<file path="config.mk">
export PLATFORM = asap7
export DESIGN_NAME = reg_addr_mux
export DESIGN_NICKNAME = d
export VERILOG_FILES = /design/src/rtl/reg_addr_mux.sv
export SDC_FILE = /design/constraint.sdc
export NUM_CORES = 1
export LEC_CHECK = 0
export ABC_AREA = 1
export BUFFER_PORTS_ARGS = -buffer_cell BUFx2_ASAP7_75t_R
export CORE_ASPECT_RATIO = 0.8
export CORE_MARGIN = 1
export CORE_UTILIZATION = 25
export CORNER = WC
export CTS_CLUSTER_SIZE = 16
export DETAILED_ROUTE_END_ITERATION = 7
export PLACE_DENSITY = 0.49
export RECOVER_POWER = 50
export SYNTH_ARGS = -nofsm -noshare
export SYNTH_HDL_FRONTEND = slang
export SYNTH_SLANG_ARGS = --single-unit
</file>
<file path="constraint.sdc">
# times in ps, capacitances in fF
create_clock -name clock -period 370 [get_ports clock]
set_input_delay 0 -clock clock [delete_from_list [all_inputs] [get_ports clock]]
set_output_delay 0 -clock clock [all_outputs]
set_load 1 [all_outputs]
</file>
<file path="src/rtl/reg_addr_mux.sv">
// Register-address select mux feeding a 2-entry skid FIFO with valid/ready on both sides.
// Optional REG_ADDR_MUX_BYPASS_EN: an empty buffer forwards the request combinationally (0-cycle latency).
module reg_addr_mux #(
  parameter  int ADDR_W = 2,
  parameter  int NSRC   = 4,
  localparam int SEL_W  = $clog2(NSRC)
) (
  input  logic                     clock,
  input  logic                     reset_n,
  input  logic                     in_valid,
  output logic                     in_ready,
  input  logic [NSRC*ADDR_W-1:0]   addr_in,
  input  logic [SEL_W-1:0]         sel,
  output logic                     out_valid,
  input  logic                     out_ready,
  output logic [ADDR_W-1:0]        out,
  output logic [SEL_W-1:0]         out_sel,
  output logic                     sel_err,
  output logic [7:0]               xfer_cnt
);

  logic              r_alive;
  logic [1:0]        r_count;
  logic              r_wrPtr;
  logic              r_rdPtr;
  logic [7:0]        r_xferCnt;
  logic [ADDR_W-1:0] r_memAddr [2];
  logic [SEL_W-1:0]  r_memSel  [2];
  logic              r_memErr  [2];

  logic [ADDR_W-1:0] w_selAddr;
  logic              w_selErr;
  logic              w_fifoValid;
  logic              w_bypass;
  logic              w_push;
  logic              w_pop;
  logic              w_fifoPop;

  // Out-of-range selects yield address 0 and raise the error flag instead of indexing past addr_in.
  always_comb begin
    w_selAddr = '0;
    w_selErr  = (int'(sel) >= NSRC);
    for (int k = 0; k < NSRC; k++) begin
      if (int'(sel) == k) begin
        w_selAddr = addr_in[k*ADDR_W +: ADDR_W];
      end
    end
  end

  assign w_fifoValid = (r_count != 2'd0);

`ifdef REG_ADDR_MUX_BYPASS_EN
  assign w_bypass = r_alive && !w_fifoValid && in_valid;
`else
  assign w_bypass = 1'b0;
`endif

  // r_alive keeps in_ready low on the first edge after reset so nothing is pushed there.
  assign in_ready  = r_alive && (r_count < 2'd2);
  assign out_valid = w_fifoValid || w_bypass;

  always_comb begin
    out     = '0;
    out_sel = '0;
    sel_err = 1'b0;
    if (w_bypass) begin
      out     = w_selAddr;
      out_sel = sel;
      sel_err = w_selErr;
    end else if (w_fifoValid) begin
      out     = r_memAddr[r_rdPtr];
      out_sel = r_memSel[r_rdPtr];
      sel_err = r_memErr[r_rdPtr];
    end
  end

  assign w_pop     = out_valid && out_ready;
  assign w_fifoPop = w_pop && w_fifoValid;
  assign w_push    = in_valid && in_ready && !(w_bypass && out_ready);
  assign xfer_cnt  = r_xferCnt;

  always_ff @(posedge clock or negedge reset_n) begin
    if (!reset_n) begin
      r_alive   <= 1'b0;
      r_count   <= 2'd0;
      r_wrPtr   <= 1'b0;
      r_rdPtr   <= 1'b0;
      r_xferCnt <= 8'd0;
    end else begin
      r_alive <= 1'b1;
      case ({w_push, w_fifoPop})
        2'b10:   r_count <= r_count + 2'd1;
        2'b01:   r_count <= r_count - 2'd1;
        default: r_count <= r_count;
      endcase
      if (w_push) begin
        r_wrPtr <= ~r_wrPtr;
      end
      if (w_fifoPop) begin
        r_rdPtr <= ~r_rdPtr;
      end
      if (w_pop) begin
        r_xferCnt <= r_xferCnt + 8'd1;
      end
    end
  end

  // Storage needs no reset: entries are only observable while the count says they are valid.
  always_ff @(posedge clock) begin
    if (w_push) begin
      r_memAddr[r_wrPtr] <= w_selAddr;
      r_memSel[r_wrPtr]  <= sel;
      r_memErr[r_wrPtr]  <= w_selErr;
    end
  end

endmodule

</file>
* Word level (Yosys, flattened, before mapping)
Memories as Yosys holds them, arrays and structs flattened.
Cells that the tools add are included.
** Word-level totals
- Flip-flop bits (word level) :: 13
- Memories kept :: 2
- Memory bits (writable) :: 8
- Input bits :: 14
** Operators by class
- Reduce and logical (&&, ||, !) cells :: 7
- Equality and inequality tests :: 5
- Mux-type cells :: 10
- Bitwise operators :: 2
- $lt $le $gt $ge :: 1
- Add/sub/neg operators :: 3
** Memories
- r_memAddr :: depth 2, bits a word 2, rd ports 1, clocked after Yosys merged registers in 0, write ports 1, RTL line 27 : logic [ADDR_W-1:0] r_memAddr [2];
- r_memSel :: depth 2, bits a word 2, rd ports 1, clocked after Yosys merged registers in 0, write ports 1, RTL line 28 : logic [SEL_W-1:0] r_memSel [2];
** Operators with widths (number)
- 2-to-1 mux 2 bit :: 6
- adder 8 x 1 -> 8 bit (second input constant) :: 1
- equality test 2 bit (second input constant) :: 3
- equality test 2 x 1 -> 1 bit (second input constant) :: 2
- logical AND 1 bit :: 4
- one-hot mux 2 bit (2 select lines) :: 1
- nonzero test 2 bit :: 2
- 2-to-1 mux 1 bit :: 3
- adder 2 x 1 -> 2 bit (second input constant) :: 1
- logical NOT 2 bit :: 1
- < comparator 2 bit (second input constant) :: 1
- NOT 1 bit :: 2
- subtractor 2 x 1 -> 2 bit (second input constant) :: 1

* Logic depth before layout (Yosys ltp)
- Depth in word-level cells :: 5
- Gate-level depth with buffers :: 6
- Gate-level depth less buffers :: 6

* Worst setup path before layout
OpenSTA, ideal clock, no wires.
- Path kind :: reg-to-reg
- Start point :: reg r_count[0]
- End point :: reg r_xferCnt[6], in the netlist xfer_cnt[6]
- Setup slack :: 21.4 ps
- Cell stages (with the launch flop) :: 6
- Library setup time :: 36.6 ps
- Period minus slack after synthesis :: 348.6 ps
- Arrival time :: 312.0 ps
- Required time :: 333.4 ps
- Buffers on the path :: 0
- Cell sequence :: DFFASRHQNx1 > NAND2x2 > NAND2x2 > NOR2x2 > AND3x4 > XOR2x1
** On the way
- Longest elaborated chain between the ends :: 2
** Ends and longest elaborated chain
- start: declaration :: RTL line 23 : logic [1:0] r_count;
- start signal: assignment :: RTL line 92 : 2'b10: r_count <= r_count + 2'd1;
- start signal: assignment :: RTL line 93 : 2'b01: r_count <= r_count - 2'd1;
- start signal: assignment :: RTL line 94 : default: r_count <= r_count;
- nonzero test 2 bit :: RTL line 50 : assign w_fifoValid = (r_count != 2'd0);
- named net out_valid :: RTL line 14 : output logic out_valid,
- logical AND 1 bit :: RTL line 77 : assign w_pop = out_valid && out_ready;
- end signal: assignment :: RTL line 103 : r_xferCnt <= r_xferCnt + 8'd1;
- end: declaration :: RTL line 26 : logic [7:0] r_xferCnt;
The timed path passes the listed nets, and every way through them passes these cells.
A chain may end at the register's enable or synchronous reset.

* Worst setup path in the final report
- Start point :: reg r_count[1]
- End point :: mem r_memAddr[1][0]
** On the way
- Longest elaborated chain between the ends :: 5
** Ends and longest elaborated chain
- < comparator 2 bit :: RTL line 59 : assign in_ready = r_alive && (r_count < 2'd2);
- logical AND 1 bit :: RTL line 59
- logical AND 1 bit :: RTL line 79 : assign w_push = in_valid && in_ready && !(w_bypass && out_ready);
- 2-to-1 mux 1 bit :: RTL line 110 : if (w_push) begin
- 2-to-1 mux 1 bit
- end: declaration :: RTL line 27
No other way between the ends.

==> flow_summary_export.csv <==
group,metric,value,unit
setup_path,worstSetupPathType,"reg -> reg",
clock_tree,insertion_delay,72,ps
detailed_routing,wire_per_inst,1.286,um
cells_and_area,fin_nets,197,
placement,place_hpwl,242.2,um
setup_path,r2r_cells,5,
detailed_routing,antenna_left,0,
clock_tree,cts.path.max_buffers,2,
cells_and_area,area_growth_syn_to_layout,33.85,%
power_and_ir_drop,power.static_leakage,0.2128,uW
floorplanning,die_area,104.6,um2
clock_tree,cts-buffers-inserted,3,
detailed_routing,first_pass_iters,2,
sta,post-route-period-util,92.75,%
clock_tree,numClockSinks,21,
clock_tree,cts_tree,"done",
detailed_routing,drt_iter0_drc,18,
logic_synthesis,synth_area,16.88,um2
global_routing,grt_max_degree,14,
floorplanning,start_util,26.35,%
logic_synthesis,seq_area_frac_synth,43.01,%
sta,slew_headroom,63.13,%
job,maxCapViolCount,0,
power_and_ir_drop,comb_power_share,48.8,%
logic_synthesis,syn-instance-count,124,
placement,io_buffers,27,
power_and_ir_drop,p_seq_share,36.9,%
detailed_routing,finalWirelength,301,um
sta,post-route-min-period,343.2,ps
power_and_ir_drop,power.total,314.6,uW
sta,setup_tns,0,ps
sta,setup_viol_count_final,0,
detailed_routing,viasPerCell,4.855,
cells_and_area,antennaDiodeCount,0,
logic_synthesis,ys_seq_elements,21,
logic_synthesis,synth-main-ff-cell,"DFFASRHQNx1",
floorplanning,core_area,64.06,um2
power_and_ir_drop,p_sw,112.2,uW
setup_path,worstPathArrival,400,ps
floorplanning,die_w,11.19,um
setup_path,cp-end-kind,"register",
sta,skew,6.955,ps
power_and_ir_drop,power.internal,202.2,uW
logic_synthesis,syn_avg_cell_area,0.1362,um2
clock_tree,htree_num_levels,1,
floorplanning,num_io_pins,29,
sta,fmax,2.914,GHz
global_routing,grtUsageTotal,3.783,%
power_and_ir_drop,switching_share,35.66,%
detailed_routing,drc,0,
min_path,hold_path.class,"in -> async",
floorplanning,num_rows,26,
placement,place.gp.congestion,0.5265,
sta,finalHoldViolations,0,
logic_synthesis,yosysWarnings,1,
sta,rsz0062_at_grt,"false",
setup_path,cp-start-kind,"register",
setup_path,path_max_fanout,8,
logic_synthesis,synth.distinct_cells,25,
logic_synthesis,synth-async-reset-ratio,61.90,%
sta,drv_slew,0,
floorplanning,die_y,9.350,um
cells_and_area,layout-drive-gt1-share,41.21,%
power_and_ir_drop,clockPowerShare,14.4,%
global_routing,grt_pass1_wl,494,um
clock_tree,cts.root.buffer_cell,"BUFx2",
status,status,"finished clean",
setup_path,crit_required,427,ps
clock_tree,path_clk_slew,61,ps
sta,tightest_slew,118.0,ps
power_and_ir_drop,power_density,13920,nW/um2
detailed_routing,vias,1136,
global_routing,globalRoute.totalOverflow,0,
global_routing,grt_pass1_vias,1131,
placement,placed_cells,212,
cells_and_area,fin_cells,234,
power_and_ir_drop,ir_worst_vdd,2.686,mV
## power groups by stage
| stage | combinational [uW] | sequential [uW] | clock [uW] |
|---|---|---|---|
| final | 153 | 116 | 45.1 |
| after global routing | 162 | 118 | 48.1 |
| after CTS | 156 | 116 | 46.6 |
| after detailed placement | 152 | 118 | 0 |
| after global placement | 151 | 118 | 0 |
| after floorplan | 120 | 115 | 0 |
## final cells by class
cell class | count | area, um2
clock buffer | 4 | 0.6561
fill | 321 | 41.47
inverter | 23 | 1.006
multi-input combinational | 72 | 8.077
sequential | 21 | 7.261
tap | 52 | 1.516
tie | 15 | 0.6561
timing repair buffer | 47 | 3.426
## per-stage QoR
stage,util [%],area (um2),worst slack (ps),hold WS (ps)
3_3_place_gp,32.18,20.62,26.93,15.38
6_report,35.28,22.60,26.82,10.38
5_1_grt,35.28,22.60,14.02,5.914
4_1_cts,35.25,22.58,10.18,7.044
3_5_place_dp,32.18,20.62,25.12,16.34
2_1_floorplan,-,17.45,21.41,-28.25
## registers in the layout, summed over array words and instances, names as in the netlist
register / count
r_alive: 1
r_count: 2
r_memAddr: 4
r_memSel: 4
r_rdPtr: 1
r_wrPtr: 1
xfer_cnt: 8
## logic make-up (layout without fill, tap and decap cells)
kind of cell / Yosys count / after routing / synth area share, %
and+or+nand+nor: 37 / 37 / 22.80
buffers and inverters: 29 / 74 / 8.722
AOI/OAI and AO/OA: 27 / 27 / 17.18
DFF: 21 / 21 / 43.01
xor gates and xnor gates: 8 / 8 / 7.772
other: 2 / 15 / 0.5181
## worst max-delay path, stage by stage, from the launching register on
cell,delay [ps]
DFFASRHQNx1,113
INVx1,38
NOR2x2,28
AND3x1,86
NOR2x1,38
AOI21x1,24
## cell usage in the layout (no fill, tap or decap)
master,Yosys,final
BUFx2,4,50
INVx1,23,23
NOR2x1,16,16
TIEHIx1,1,14
DFFASRHQNx1,13,13
OA21x2,8,8
DFFHQNx1,8,8
NAND2x1,7,7
AOI21x1,7,7
XOR2x2,6,6
AO21x1,5,5
OAI21x1,4,4
NAND2x2,2,2
OA211x2,2,2
NOR2x2,2,2
AND3x1,3,2
OR3x1,2,2
AND2x4,2,2
XOR2x1,2,2
AND3x2,0,1
NAND3x1,1,1
NOR3x1,1,1
AND3x4,1,1
AO22x1,1,1
TIELOx1,1,1
BUFx24,0,1
## routing by layer
| metal | routed length, um | global-route usage (%) |
|---|---|---|
| M7 | 0 | 0 |
| M6 | 0 | 0 |
| M5 | 25 | 2.381 |
| M4 | 15 | 1.402 |
| M3 | 134 | 6.511 |
| M2 | 125 | 8.418 |
## worst paths after layout
kind / startpoint / endpoint / slack [ps]
min in group clock: in_valid / r_wrPtr / 13
max in group asynchronous: reset_n / xfer_cnt[1] / 324
setup reg to reg: r_count[1] / r_memAddr[1][0] / 27
setup / recovery: r_count[1] / r_memAddr[1][0] / 27
hold / removal: reset_n / xfer_cnt[3] / 10
hold reg to reg: xfer_cnt[3] / xfer_cnt[3] / 92
## Yosys cell counts (2+ instances only)
| cell | number | area share (%) |
|---|---|---|
| OAI21x1 | 4 | 2.8 |
| NOR2x1 | 16 | 8.3 |
| AO21x1 | 5 | 2.6 |
| INVx1 | 23 | 6.0 |
| OR3x1 | 2 | 1.0 |
| NAND2x1 | 7 | 3.6 |
| XOR2x2 | 6 | 5.7 |
| NOR2x2 | 2 | 1.7 |
| BUFx3 | 2 | 1.0 |
| AOI21x1 | 7 | 4.8 |
| NAND2x2 | 2 | 1.7 |
| OA211x2 | 2 | 1.4 |
| AND3x1 | 3 | 1.6 |
| DFFHQNx1 | 8 | 14 |
| DFFASRHQNx1 | 13 | 29 |
| BUFx2 | 4 | 1.7 |
| AND2x4 | 2 | 1.7 |
| XOR2x1 | 2 | 2.1 |
| OA21x2 | 8 | 4.8 |
## timing repair
| action | in CTS | in global routing |
|---|---|---|
| setup buffers | 0 | 0 |
| gates resized for setup | 0 | 1 |
| endpoints found under the hold margin | 27 | 0 |
| endpoints found under the setup margin | 0 | 2 |
| hold buffers | 18 | 0 |
Power figures use the tool's default switching activity.
